`src/rtl/lcd_timing_pattern_gen.sv`:
```
// Parametrised RGB-LCD timing generator with a built-in test-pattern source.
// Optional build macro SCROLL_EN adds a horizontal scroll to the bars/checker patterns.
module lcd_timing_pattern_gen #(
  parameter int H_ACTIVE = 800,
  parameter int H_FP     = 40,
  parameter int H_SYNC   = 48,
  parameter int H_BP     = 88,
  parameter int V_ACTIVE = 480,
  parameter int V_FP     = 13,
  parameter int V_SYNC   = 3,
  parameter int V_BP     = 32,
  parameter bit HS_POL   = 1'b0,
  parameter bit VS_POL   = 1'b0,
  parameter int R_W      = 5,
  parameter int G_W      = 6,
  parameter int B_W      = 5,
  parameter int CHK_LOG2 = 4
) (
  input  logic           CLK,
  input  logic           RST,
  input  logic [1:0]     MODE,
  input  logic           MODE_VLD,
  input  logic [23:0]    SOLID_RGB,
  output logic           LCD_DE,
  output logic           LCD_HSYNC,
  output logic           LCD_VSYNC,
  output logic [R_W-1:0] LCD_R,
  output logic [G_W-1:0] LCD_G,
  output logic [B_W-1:0] LCD_B,
  output logic           FRAME_START,
  output logic [7:0]     FRAME_CNT
);

  localparam int H_TOTAL  = H_ACTIVE + H_FP + H_SYNC + H_BP;
  localparam int V_TOTAL  = V_ACTIVE + V_FP + V_SYNC + V_BP;
  localparam int HW       = $clog2(H_TOTAL);
  localparam int VW       = $clog2(V_TOTAL);
  localparam logic [HW-1:0] H_LAST = HW'(H_TOTAL - 1);
  localparam logic [VW-1:0] V_LAST = VW'(V_TOTAL - 1);
  localparam logic [31:0] HS_START = 32'(H_ACTIVE + H_FP);
  localparam logic [31:0] HS_END   = 32'(H_ACTIVE + H_FP + H_SYNC);
  localparam logic [31:0] VS_START = 32'(V_ACTIVE + V_FP);
  localparam logic [31:0] VS_END   = 32'(V_ACTIVE + V_FP + V_SYNC);
  localparam logic [31:0] BW       = 32'(H_ACTIVE / 8);

  if (H_FP < 1 || H_SYNC < 1 || H_BP < 1 || V_FP < 1 || V_SYNC < 1 || V_BP < 1 ||
      H_ACTIVE < 8) begin : g_bad_params
    $error("lcd_timing_pattern_gen: porch/sync values must be >= 1 and H_ACTIVE >= 8");
  end

  logic [HW-1:0] hcnt;
  logic [VW-1:0] vcnt;
  logic [1:0]    mode_act;
  logic [1:0]    mode_pend;
  logic [31:0]   x32, y32, xp, sum32;
  logic          frame_end;
  logic          de_n, hs_n, vs_n, chk;
  logic [2:0]    bar;
  logic [R_W-1:0] r_n;
  logic [G_W-1:0] g_n;
  logic [B_W-1:0] b_n;

  assign x32       = 32'(hcnt);
  assign y32       = 32'(vcnt);
  assign sum32     = x32 + y32;
  assign frame_end = (hcnt == H_LAST) && (vcnt == V_LAST);

`ifdef SCROLL_EN
  logic [HW-1:0] xoff;
  logic [31:0]   xe;

  always_ff @(posedge CLK or posedge RST) begin
    if (RST) begin
      xoff <= '0;
    end else if (frame_end) begin
      xoff <= (32'(xoff) == 32'(H_ACTIVE - 1)) ? '0 : xoff + HW'(1);
    end
  end

  assign xe = x32 + 32'(xoff);
  assign xp = (xe >= 32'(H_ACTIVE)) ? xe - 32'(H_ACTIVE) : xe;
`else
  assign xp = x32;
`endif

  // Full vectors are referenced so partially used bits do not count as dangling.
  logic unused_ok;
  assign unused_ok = ^{SOLID_RGB, x32, y32, xp, sum32};

  always_comb begin
    de_n = (x32 < 32'(H_ACTIVE)) && (y32 < 32'(V_ACTIVE));
    hs_n = (x32 >= HS_START && x32 < HS_END) ? HS_POL : ~HS_POL;
    vs_n = (y32 >= VS_START && y32 < VS_END) ? VS_POL : ~VS_POL;
    chk  = xp[CHK_LOG2] ^ y32[CHK_LOG2];
    if      (xp < BW)        bar = 3'b111;
    else if (xp < BW * 2)    bar = 3'b110;
    else if (xp < BW * 3)    bar = 3'b011;
    else if (xp < BW * 4)    bar = 3'b010;
    else if (xp < BW * 5)    bar = 3'b101;
    else if (xp < BW * 6)    bar = 3'b100;
    else if (xp < BW * 7)    bar = 3'b001;
    else                     bar = 3'b000;
    r_n = '0;
    g_n = '0;
    b_n = '0;
    case (mode_act)
      2'd0: begin
        r_n = SOLID_RGB[23 -: R_W];
        g_n = SOLID_RGB[15 -: G_W];
        b_n = SOLID_RGB[7 -: B_W];
      end
      2'd1: begin
        r_n = {R_W{bar[2]}};
        g_n = {G_W{bar[1]}};
        b_n = {B_W{bar[0]}};
      end
      2'd2: begin
        r_n = {R_W{~chk}};
        g_n = {G_W{~chk}};
        b_n = {B_W{~chk}};
      end
      default: begin
        r_n = x32[R_W-1:0];
        g_n = y32[G_W-1:0];
        b_n = sum32[B_W-1:0];
      end
    endcase
    if (!de_n) begin
      r_n = '0;
      g_n = '0;
      b_n = '0;
    end
  end

  always_ff @(posedge CLK or posedge RST) begin
    if (RST) begin
      hcnt        <= '0;
      vcnt        <= '0;
      mode_act    <= 2'd0;
      mode_pend   <= 2'd0;
      LCD_DE      <= 1'b0;
      LCD_HSYNC   <= ~HS_POL;
      LCD_VSYNC   <= ~VS_POL;
      LCD_R       <= '0;
      LCD_G       <= '0;
      LCD_B       <= '0;
      FRAME_START <= 1'b0;
      FRAME_CNT   <= 8'd0;
    end else begin
      if (hcnt == H_LAST) begin
        hcnt <= '0;
        vcnt <= (vcnt == V_LAST) ? '0 : vcnt + VW'(1);
      end else begin
        hcnt <= hcnt + HW'(1);
      end
      if (MODE_VLD) mode_pend <= MODE;
      // A strobe landing on the frame-end cycle bypasses the pending register.
      if (frame_end) begin
        mode_act  <= MODE_VLD ? MODE : mode_pend;
        FRAME_CNT <= FRAME_CNT + 8'd1;
      end
      LCD_DE      <= de_n;
      LCD_HSYNC   <= hs_n;
      LCD_VSYNC   <= vs_n;
      LCD_R       <= r_n;
      LCD_G       <= g_n;
      LCD_B       <= b_n;
      FRAME_START <= (hcnt == '0) && (vcnt == '0);
    end
  end

endmodule

```
`config.mk`:
```
export PLATFORM = asap7
export DESIGN_NAME = lcd_timing_pattern_gen
export DESIGN_NICKNAME = d
export VERILOG_FILES = /design/src/rtl/lcd_timing_pattern_gen.sv
export SDC_FILE = /design/constraint.sdc
export NUM_CORES = 1
export LEC_CHECK = 0
export ABC_AREA = 1
export BUFFER_PORTS_ARGS = -buffer_cell BUFx2_ASAP7_75t_R
export CAP_MARGIN = 20
export CORE_MARGIN = 2
export CORE_UTILIZATION = 52
export CORNER = BC
export CTS_CLUSTER_DIAMETER = 8
export CTS_CLUSTER_SIZE = 16
export DETAILED_ROUTE_END_ITERATION = 16
export GPL_TIMING_DRIVEN = 1
export PLACE_DENSITY_LB_ADDON = 0.2
export SLEW_MARGIN = 20
export SYNTH_ARGS = -nofsm -noshare
export SYNTH_HDL_FRONTEND = slang
export SYNTH_SLANG_ARGS = --single-unit
export TNS_END_PERCENT = 10
```
`constraint.sdc`:
```
# times in ps, capacitances in fF
create_clock -name CLK -period 203 [get_ports CLK]
set_input_delay 10.15 -clock CLK [delete_from_list [all_inputs] [get_ports CLK]]
set_output_delay 10.15 -clock CLK [all_outputs]
set_load 5 [all_outputs]
```
==> results.py, run 1 <==
metrics = {
    "status": {
        "outcome": "complete, but fails checks",
        "violations": "negative setup slack",
    },
    "placed_design": {
        "gp_congestion": 0.5695,
        "dp_hpwl_um": 716,
        "io_buffers": 48,
    },
    "detailed_routing": {
        "route.detailed.drc": 0,
        "dr.first_iter.drc_count": 89,
        "drt_wl_total_um": 903,
        "m3_length_um": 469,
        "routed_via_density": 5.688,
        "wirelength_m2_um": 343,
        "first_pass_iters": 4,
        "wl_per_cell_um": 1.576,
        "dr_wl_m4_um": 55,
        "vias": 3259,
        "ant_nets": 0,
    },
    "clocking": {
        "tritoncts": "done",
        "clk_latency_ps": 43,
        "path_clk_slew_ps": 33,
        "cts_buffer_depth": 2,
        "cts_sinks": 52,
        "cts_buffers": 5,
        "root_buffer": "BUFx2",
        "ctsHtreeMaxLevel": 2,
    },
    "final_layout": {
        "post-route-util_pct": 69.61,
        "drive_gt1_share_pct": 42.18,
        "antenna_cells": 0,
        "num-nets-final": 538,
        "area_growth_syn_to_layout_pct": 30.57,
    },
    "timing": {
        "setup_viol": 10,
        "hold_viol": 0,
        "finalMaxSlewViolations": 0,
        "period_share_pct": 104.2,
        "final.setup.tns_ps": -24.61,
        "rsz0062_at_grt": "yes",
        "setup_slack_ps": -8.520,
        "slew-limit-headroom_pct": 72.55,
        "timing.hold.ws_ps": 2.368,
        "fin_skew_ps": 5.499,
        "tightest_slew_ps": 87.85,
        "period_needed_ps": 211.5,
        "fmaxAchievable_mhz": 4728,
    },
    "global_routing": {
        "grt_first_pass_wirelength_mm": 1.527,
        "grt_overflow": 0,
        "grt_usage_pct": 6.376,
        "grt_pass1_vias": 3272,
        "grt_max_degree": 20,
    },
    "pwr": {
        "p_leak_nw": 34.50,
        "peakVddDrop_mv": 3.086,
        "power_frac_comb_pct": 17.0,
        "seq_power_share_pct": 52.4,
        "power.density_mw_per_mm2": 8481,
        "p_sw_share_pct": 32.95,
        "intPower_mw": 0.3375,
        "p_sw_mw": 0.1659,
        "pwr-share-clk_pct": 30.6,
    },
    "synth": {
        "synth.area.top_cells": "DFFASRHQNx1 43%, INVx1 7.1%, AOI21x1 6.2%",
        "synthFlopType": "DFFASRHQNx1",
        "yosysSeqAreaShare_pct": 43.36,
        "synth.most_common_cell": "INVx1",
        "synth_cells": 329,
        "yosys.area.top_type": "DFFASRHQNx1",
        "syn_area_um2": 45.46,
        "synth_top_cells_by_count": "74 x INVx1, 52 x DFFASRHQNx1, 24 x AOI21x1, 23 x NOR2x1, 19 x NAND2x1",
        "synthArstFlopShare_pct": 100.0,
        "ys_types": 34,
        "yosys_register_bits": 52,
        "ys_warn_count": 1,
        "synth_top_area_share_pct": 43.36,
        "avgSynthCellArea_um2": 0.1382,
    },
    "worst_setup_path": {
        "start_kind": "flop",
        "cp-end-kind": "flop",
        "crit_type": "flop to flop",
        "required_ps": 231,
        "worstPathArrival_ps": 240,
        "path_max_fanout": 4,
    },
    "worst_hold_path": {
        "hold_path_class": "input port to async pin",
    },
    "floorplan": {
        "dieArea_um2": 178.2,
        "die_x_um": 13.35,
        "num_io_pins": 57,
        "rows": 34,
        "core-area_um2": 85.26,
        "die_h_um": 13.35,
        "initial_utilization_pct": 53.32,
    },
    "run": {
        "drv_cap": 0,
    },
}
==> through the flow <==
stage	area [um^2]	cells	setup WS, ps	power, mW
2_1_floorplan	47.75	380	-9.483	0.3180
3_3_place_gp	55.33	521	-4.741	0.3388
3_5_place_dp	55.33	521	-7.184	0.3393
4_1_cts	58.77	568	-11.77	0.5058
5_1_grt	59.36	573	-12.70	0.5209
6_report	59.36	573	-8.520	0.5034
==> what timing repair did <==
item                       CTS  global route
hold endpoints to repair    28             0
resized for setup            1             3
setup buffers                0             5
pin swaps                    5             1
setup endpoints to repair    5            16
hold buffers                41             0
==> critical path: stages, from the launching register on <==
cell         delay (ps)
DFFASRHQNx1          53
BUFx3                20
NOR2x2               10
AND2x4               15
AND4x2               28
BUFx6f               16
NAND2x2               7
INVx2                 6
AND3x1               18
XOR2x2               24
==> layout by cell type (no fill, tap or decap), drive strengths merged <==
master / Yosys / routed
AND3: 14 / 14
BUF: 10 / 134
DFFASRHQN: 52 / 52
OR2: 1 / 1
AO21: 20 / 20
TIEHI: 1 / 52
OR3: 1 / 1
XNOR2: 2 / 2
NAND3: 2 / 2
FA: 3 / 3
NAND2: 20 / 20
AOI21: 24 / 24
AND4: 4 / 4
AND5: 1 / 1
OA21: 8 / 8
OAI21: 10 / 10
OR5: 1 / 1
NOR2: 25 / 25
XOR2: 17 / 17
OR4: 1 / 1
AND2: 19 / 19
INV: 77 / 78
OA22: 16 / 16
==> power by group through the flow <==
stage | sequential [mW] | combinational, mW | clock, mW
after global placement | 0.272 | 0.0669 | 0
after detailed placement | 0.272 | 0.0672 | 0
after CTS | 0.264 | 0.0850 | 0.157
after global routing | 0.264 | 0.0900 | 0.166
after floorplan | 0.272 | 0.0457 | 0
final | 0.264 | 0.0854 | 0.154
==> final timing paths <==
kind                                startpoint                     end  slack, ps  cells past startpoint
setup reg to reg             hcnt[0]$_DFF_PP0_     vcnt[5]$_DFFE_PP0P_         -9                      9
hold reg to reg            vcnt[3]$_DFFE_PP0P_     vcnt[3]$_DFFE_PP0P_         51                      2
min in group CLK                      MODE_VLD  mode_pend[0]$_DFF_PP0_          7                      4
max in group asynchronous                  RST       hcnt[7]$_DFF_PP0_        137                      5
setup / recovery             hcnt[0]$_DFF_PP0_     vcnt[5]$_DFFE_PP0P_         -9                      9
hold / removal                             RST      LCD_B[0]$_DFF_PP0_          2                      4
==> final cells by class <==
class,count,area (um^2)
fill,457,25.91
multi-input combinational,189,21.21
tap,68,1.983
clock buffer,5,0.3645
tie,52,2.274
inverter,77,3.455
timing repair buffer,129,10.28
clock inverter,1,0.07290
sequential,52,19.71
==> sequential cells by signal, indices dropped and copies added (netlist names) <==
| register | cells |
|---|---|
| FRAME_CNT | 8 |
| mode_pend | 2 |
| mode_act | 2 |
| LCD_G | 6 |
| LCD_VSYNC | 1 |
| FRAME_START | 1 |
| LCD_HSYNC | 1 |
| vcnt | 10 |
| LCD_B | 5 |
| LCD_R | 5 |
| hcnt | 10 |
| LCD_DE | 1 |
==> per-layer routing <==
metal | track usage, % | vias to the layer above | share of wire [%]
M1 | - | 1319 | -
M2 | 13.75 | 1767 | 38
M3 | 13.64 | 143 | 52
M4 | 1.352 | 30 | 6.1
M5 | 2.066 | 0 | 3.9
M6 | 0 | 0 | 0
M7 | 0 | - | 0
==> logic make-up after synthesis <==
| family | after synthesis | synth area share [%] |
|---|---|---|
| AOI/OAI and AO/OA | 78 | 19.60 |
| xor gates and xnor gates | 19 | 6.703 |
| adders and majority gates | 3 | 1.347 |
| buffers and inverters | 87 | 10.01 |
| DFF | 52 | 43.36 |
| other | 1 | 0.09622 |
| and+or+nand+nor | 89 | 18.89 |
Power figures use the tool's default switching activity.
==> run 2: changes to the inputs <==
--- a/config.mk
+++ b/config.mk
@@ -7,12 +7,12 @@
 export LEC_CHECK = 0
 export ABC_AREA = 1
-export BUFFER_PORTS_ARGS = -buffer_cell BUFx2_ASAP7_75t_R
 export CAP_MARGIN = 20
 export CORE_MARGIN = 2
-export CORE_UTILIZATION = 52
+export CORE_UTILIZATION = 57
 export CORNER = BC
 export CTS_CLUSTER_DIAMETER = 8
 export CTS_CLUSTER_SIZE = 16
 export DETAILED_ROUTE_END_ITERATION = 16
+export DONT_BUFFER_PORTS = 1
 export GPL_TIMING_DRIVEN = 1
 export PLACE_DENSITY_LB_ADDON = 0.2
==> constraint.sdc (replaced) <==
# times in ps, capacitances in fF
create_clock -name CLK -period 203 [get_ports CLK]
set_input_delay 10.15 -clock CLK [delete_from_list [all_inputs] [get_ports CLK]]
set_output_delay 10.15 -clock CLK [all_outputs]
set_load 0.5 [all_outputs]
==> run 2 against run 1 <==
  * The flow still finishes with violations (negative setup slack)
  * Sequential power is essentially flat
  * Clock power grew 23%
  * Die area shrank 6.2%
  * Maximum frequency shrank 1.1%
  * Utilization grew 5.0 points
  * Non-clock buffer count shrank 33
  * Count of clock-buffer cells in the layout grew 1
  * Flip-flop and latch count is the same
  * Cell count shrank 6.1%
  * Sequential share of layout area grew 1.3 points
  * Combinational power shrank 18%
  * First-iteration DRC count shrank 44%
  * Critical path type unchanged
==> results.py, run 2 (same netlist as run 1, synthesis figures left out) <==
metrics = {
    "timing": {
        "period_share_pct": 105.4,
        "slew-limit-headroom_pct": 71.31,
        "setup_viol": 13,
        "fin_skew_ps": 4.559,
        "tightest_slew_ps": 91.80,
        "hold_viol": 0,
        "setup_slack_ps": -10.95,
        "period_needed_ps": 214.0,
        "rsz0062_at_grt": "yes",
        "fmaxAchievable_mhz": 4674,
        "timing.hold.ws_ps": 6.470,
        "finalMaxSlewViolations": 0,
    },
    "detailed_routing": {
        "wl_per_cell_um": 1.730,
        "dr_wl_m4_um": 82,
        "routed_via_density": 6.006,
        "drt_wl_total_um": 931,
        "vias": 3231,
        "ant_nets": 0,
        "wirelength_m2_um": 323,
        "m3_length_um": 501,
        "first_pass_iters": 3,
        "dr.first_iter.drc_count": 50,
        "route.detailed.drc": 0,
    },
    "global_routing": {
        "grt_usage_pct": 6.964,
        "grt_pass1_vias": 3161,
        "grt_first_pass_wirelength_mm": 1.509,
        "grt_overflow": 0,
        "grt_max_degree": 23,
    },
    "status": {
        "outcome": "complete, but fails checks",
        "violations": "negative setup slack",
    },
    "final_layout": {
        "design_area_um2": 57.07,
        "layout.cells.non_filler": 538,
        "area_growth_syn_to_layout_pct": 25.53,
        "num-nets-final": 505,
        "multi_input_comb_area_um2": 21.33,
        "layout_common_cells": "72 x INVx1, 67 x BUFx2, 52 x DFFASRHQNx1, 52 x TIEHIx1, 30 x BUFx3",
        "final_common_cell": "INVx1",
        "drive_gt1_share_pct": 38.40,
        "top_regs": "hcnt x10, vcnt x10, FRAME_CNT x8",
        "antenna_cells": 0,
        "seq_area_um2": 19.71,
        "fillers": 345,
    },
    "pwr": {
        "seq_power_share_pct": 50.4,
        "power.density_mw_per_mm2": 9187,
        "p_sw_share_pct": 31.38,
        "intPower_mw": 0.3597,
        "pwr-share-clk_pct": 36.3,
        "power_frac_comb_pct": 13.3,
        "finalPower_mw": 0.5243,
        "peakVddDrop_mv": 2.956,
        "p_leak_nw": 32.26,
        "p_sw_mw": 0.1645,
    },
    "clocking": {
        "ctsHtreeMaxLevel": 2,
        "cts_buffers": 5,
        "path_clk_slew_ps": 36,
        "root_buffer": "BUFx2",
        "tritoncts": "done",
        "cts_sinks": 52,
        "postCtsSetupRepairBufs": 0,
        "clk_latency_ps": 43,
        "cts_buffer_depth": 2,
    },
    "worst_setup_path": {
        "crit_type": "flop to flop",
        "reg2reg_from": "hcnt[1]$_DFF_PP0_",
        "required_ps": 233,
        "timing.rr.end": "LCD_B[4]$_DFF_PP0_",
        "worst_r2r_path_depth": 8,
        "worstPathArrival_ps": 244,
        "cp-end-kind": "flop",
        "start_kind": "flop",
        "path_max_fanout": 4,
        "rrSetupSlack_ps": -11,
    },
    "placed_design": {
        "gp_congestion": 0.5774,
        "dp_hpwl_um": 688.8,
        "place_ws_ps": -5.676,
        "dpl_cell_area_um2": 51.69,
        "placedCellCount": 468,
        "io_buffers": 0,
    },
    "floorplan": {
        "core-area_um2": 76.52,
        "die_x_um": 12.93,
        "dieArea_um2": 167.2,
        "num_io_pins": 57,
        "die_h_um": 12.93,
        "initial_utilization_pct": 59.41,
        "rows": 32,
    },
    "run": {
        "drv_cap": 0,
    },
    "worst_hold_path": {
        "hold_path_depth": 4,
        "hold_path_end": "mode_pend[1]$_DFF_PP0_",
        "hold_path_class": "input port to flop",
        "min-delay-start": "MODE_VLD",
    },
}
run 2: cell count changes in the layout (fill, tap and decap cells not counted), sizes merged:
| cell | previous run | this run |
|---|---|---|
| INV | 78 | 79 |
| BUF | 134 | 102 |
run 2: area by class of cell:
class / count / share of cell area [%]
timing repair buffer: 96 / 13.54
clock inverter: 2 / 0.3066
sequential: 52 / 34.54
tie: 52 / 3.986
tap: 64 / 3.270
clock buffer: 6 / 0.9453
inverter: 77 / 6.030
multi-input combinational: 189 / 37.38
run 2: per-stage QoR:
step           setup TNS [ps]  util, %
2_1_floorplan          -61.32        -
3_3_place_gp           -4.936    67.55
3_5_place_dp           -10.93    67.55
4_1_cts                -48.30    74.39
5_1_grt                -151.3    74.58
6_report               -63.88    74.58
run 2: metal layers:
layer / up-vias / GRT usage (%) / share of wire [%]
M7: - / 0 / 0
M6: 0 / 0 / 0
M5: 0 / 1.642 / 2.5
M4: 25 / 1.602 / 8.8
M3: 191 / 15.76 / 54
M2: 1760 / 14.51 / 35
M1: 1255 / - / -
run 2: power by group through the flow:
stage	sequential (mW)	clock, mW	combinational (mW)
2_1_floorplan	0.272	0	0.0350
3_3_place_gp	0.272	0	0.0397
3_5_place_dp	0.272	0	0.0400
4_1_cts	0.264	0.193	0.0680
5_1_grt	0.265	0.200	0.0741
6_report	0.264	0.190	0.0699
run 2: what timing repair did:
item	in CTS	in global routing
gates resized for setup	0	3
hold buffers	62	0
endpoints found under the hold margin	33	0
pin swaps	3	3
setup endpoints to repair	15	18
run 2: worst max path at each step:
stage,start,endpoint,slack (ps),cells past startpoint
finish,hcnt[1]$_DFF_PP0_,LCD_B[4]$_DFF_PP0_,-11,8
global placement,hcnt[1]$_DFF_PP0_,LCD_B[3]$_DFF_PP0_,-3,8
detailed placement,hcnt[1]$_DFF_PP0_,LCD_B[3]$_DFF_PP0_,-6,8
global route,hcnt[1]$_DFF_PP0_,LCD_B[3]$_DFF_PP0_,-20,8
CTS,hcnt[1]$_DFF_PP0_,LCD_B[3]$_DFF_PP0_,-11,8
floorplan,hcnt[3]$_DFF_PP0_,FRAME_CNT[0]$_DFFE_PP0P_,-9,7
run 2: critical path, cell delays in order, from the launching register on:
cell         delay (ps)
DFFASRHQNx1          60
INVx1                18
FAx1                 15
INVx1                13
FAx1                 20
FAx1                 22
XOR2x2               25
OA22x2               19
AOI21x1               8
==> run 3: changes to the inputs <==
- CORE_UTILIZATION: 57 -> 59
- CTS_BUF_LIST: not set -> BUFx4_ASAP7_75t_R BUFx8_ASAP7_75t_R
==> run 3 against run 2 <==
  * The run still ends with negative setup slack unresolved
  * Largest cell class unchanged
  * Maximum frequency grew 3.3%
  * Global-route usage rose by 0.64 points
  * Combinational power rose by 1%
  * Sequential share of layout area is 0.59 points lower
  * Non-clock buffer count up 13
  * Cell area up 1.7%
==> results.py, run 3 (same netlist as run 1, synthesis figures left out) <==
metrics = {
    "status": {
        "outcome": "complete, but fails checks",
        "violations": "negative setup slack",
    },
    "clocking": {
        "path_clk_slew_ps": 21,
        "ctsHtreeMaxLevel": 2,
        "cts_buffers": 5,
        "cts_buffer_depth": 2,
        "tritoncts": "done",
        "cts_sinks": 52,
        "clk_latency_ps": 44,
        "root_buffer": "BUFx4",
    },
    "timing": {
        "finalMaxSlewViolations": 0,
        "fmaxAchievable_mhz": 4828,
        "period_share_pct": 102.0,
        "final.setup.tns_ps": -5.311,
        "tightest_slew_ps": 90.49,
        "setup_slack_ps": -4.129,
        "fin_skew_ps": 3.103,
        "period_needed_ps": 207.1,
        "rsz0062_at_grt": "yes",
        "slew-limit-headroom_pct": 71.72,
        "hold_viol": 0,
        "setup_viol": 4,
    },
    "global_routing": {
        "grt_max_degree": 19,
        "grt_overflow": 0,
        "grt_pass1_vias": 3238,
        "grt_usage_pct": 7.599,
        "grt_first_pass_wirelength_mm": 1.627,
    },
    "final_layout": {
        "final_common_cell": "INVx1",
        "layout.cells.non_filler": 549,
        "area_growth_syn_to_layout_pct": 27.71,
        "top_regs": "hcnt x10, vcnt x10, FRAME_CNT x8",
        "design_area_um2": 58.06,
        "num-nets-final": 518,
        "drive_gt1_share_pct": 40.45,
        "fillers": 316,
        "multi_input_comb_area_um2": 21.27,
        "antenna_cells": 0,
        "layout_common_cells": "70 x INVx1, 61 x BUFx2, 52 x DFFASRHQNx1, 52 x TIEHIx1, 46 x BUFx3",
        "seq_area_um2": 19.71,
    },
    "worst_setup_path": {
        "worstPathArrival_ps": 238,
        "start_kind": "flop",
        "path_max_fanout": 4,
        "required_ps": 234,
        "cp-end-kind": "flop",
        "crit_type": "flop to flop",
    },
    "placed_design": {
        "placedCellCount": 470,
        "place_ws_ps": -5.763,
        "dp_hpwl_um": 681.6,
        "dpl_cell_area_um2": 51.86,
        "gp_congestion": 0.5829,
        "io_buffers": 0,
    },
    "floorplan": {
        "rows": 31,
        "die_h_um": 12.78,
        "num_io_pins": 57,
        "die_x_um": 12.78,
        "dieArea_um2": 163.3,
        "initial_utilization_pct": 62.47,
        "core-area_um2": 72.77,
    },
    "detailed_routing": {
        "ant_nets": 0,
        "wl_per_cell_um": 1.867,
        "vias": 3369,
        "routed_via_density": 6.137,
        "drt_wl_total_mm": 1.025,
        "route.detailed.drc": 0,
        "dr.first_iter.drc_count": 123,
        "first_pass_iters": 4,
    },
    "pwr": {
        "p_leak_nw": 33.87,
        "power.density_mw_per_mm2": 9186,
        "finalPower_mw": 0.5333,
        "peakVddDrop_mv": 4.415,
    },
    "worst_hold_path": {
        "hold_path_class": "input port to flop",
    },
    "run": {
        "drv_cap": 0,
    },
}
run 3: changes by cell type in the layout (fill, tap and decap cells not counted), sizes merged:
cell,before,now
BUF,102,115
run 3: final cells by class:
| cell class | count | share of cell area, % |
|---|---|---|
| repair buffers | 109 | 15.09 |
| tie cells | 52 | 3.918 |
| multi-input cells | 189 | 36.64 |
| inverters | 77 | 6.002 |
| clock buffers | 6 | 1.055 |
| clock inverters | 2 | 0.2260 |
| flip-flops and latches | 52 | 33.95 |
| well taps | 62 | 3.114 |
run 3: final timing paths:
path	from	end	slack [ps]	cells past startpoint
setup reg to reg	hcnt[0]$_DFF_PP0_	vcnt[5]$_DFFE_PP0P_	-4	9
min in group asynchronous	RST	LCD_HSYNC$_DFF_PP1_	13	5
hold / removal	MODE[0]	mode_pend[0]$_DFF_PP0_	5	4
setup / recovery	hcnt[0]$_DFF_PP0_	vcnt[5]$_DFFE_PP0P_	-4	9
max in group asynchronous	RST	LCD_VSYNC$_DFF_PP1_	153	5
hold reg to reg	vcnt[3]$_DFFE_PP0P_	vcnt[3]$_DFFE_PP0P_	51	2
run 3: timing repair:
item / 4_1_cts / 5_1_grt
gates resized for setup: 1 / 5
pin swaps: 4 / 2
endpoints found under the setup margin: 3 / 28
gates cloned: 0 / 0
endpoints found under the hold margin: 32 / 0
hold buffers: 61 / 0
setup buffers: 4 / 6
run 3: critical path, stage by stage (launching register included):
cell and delay, ps:
DFFASRHQNx1 50, BUFx3 20, NOR2x2 11, AND2x4 15
AND4x2 27, BUFx6f 15, NAND2x2 7, INVx2 6
AND3x1 18, XOR2x2 24
run 3: power by group:
part           leakage [nW]  internal, mW  switching [mW]
sequential             5.72         0.261         0.00290
clock                 0.538        0.0755           0.123
combinational          27.6        0.0344          0.0365
total                  33.9         0.371           0.162
run 3: routing by layer:
layer	share of wire (%)	routed length, um	GRT usage (%)	up-vias
M7	0	0	0	-
M6	0	0	0	0
M5	2.0	21	1.583	0
M4	10	107	1.690	27
M3	54	554	17.17	240
M2	33	342	16.05	1821
M1	-	-	-	1281
run 3: metrics by stage:
step / hold WS (ps) / util, %
floorplan: 13.81 / -
global placement: 15.06 / 71.27
detailed placement: 15.48 / 71.27
CTS: 1.019 / 78.90
global route: 4.002 / 79.78
finish: 5.464 / 79.78
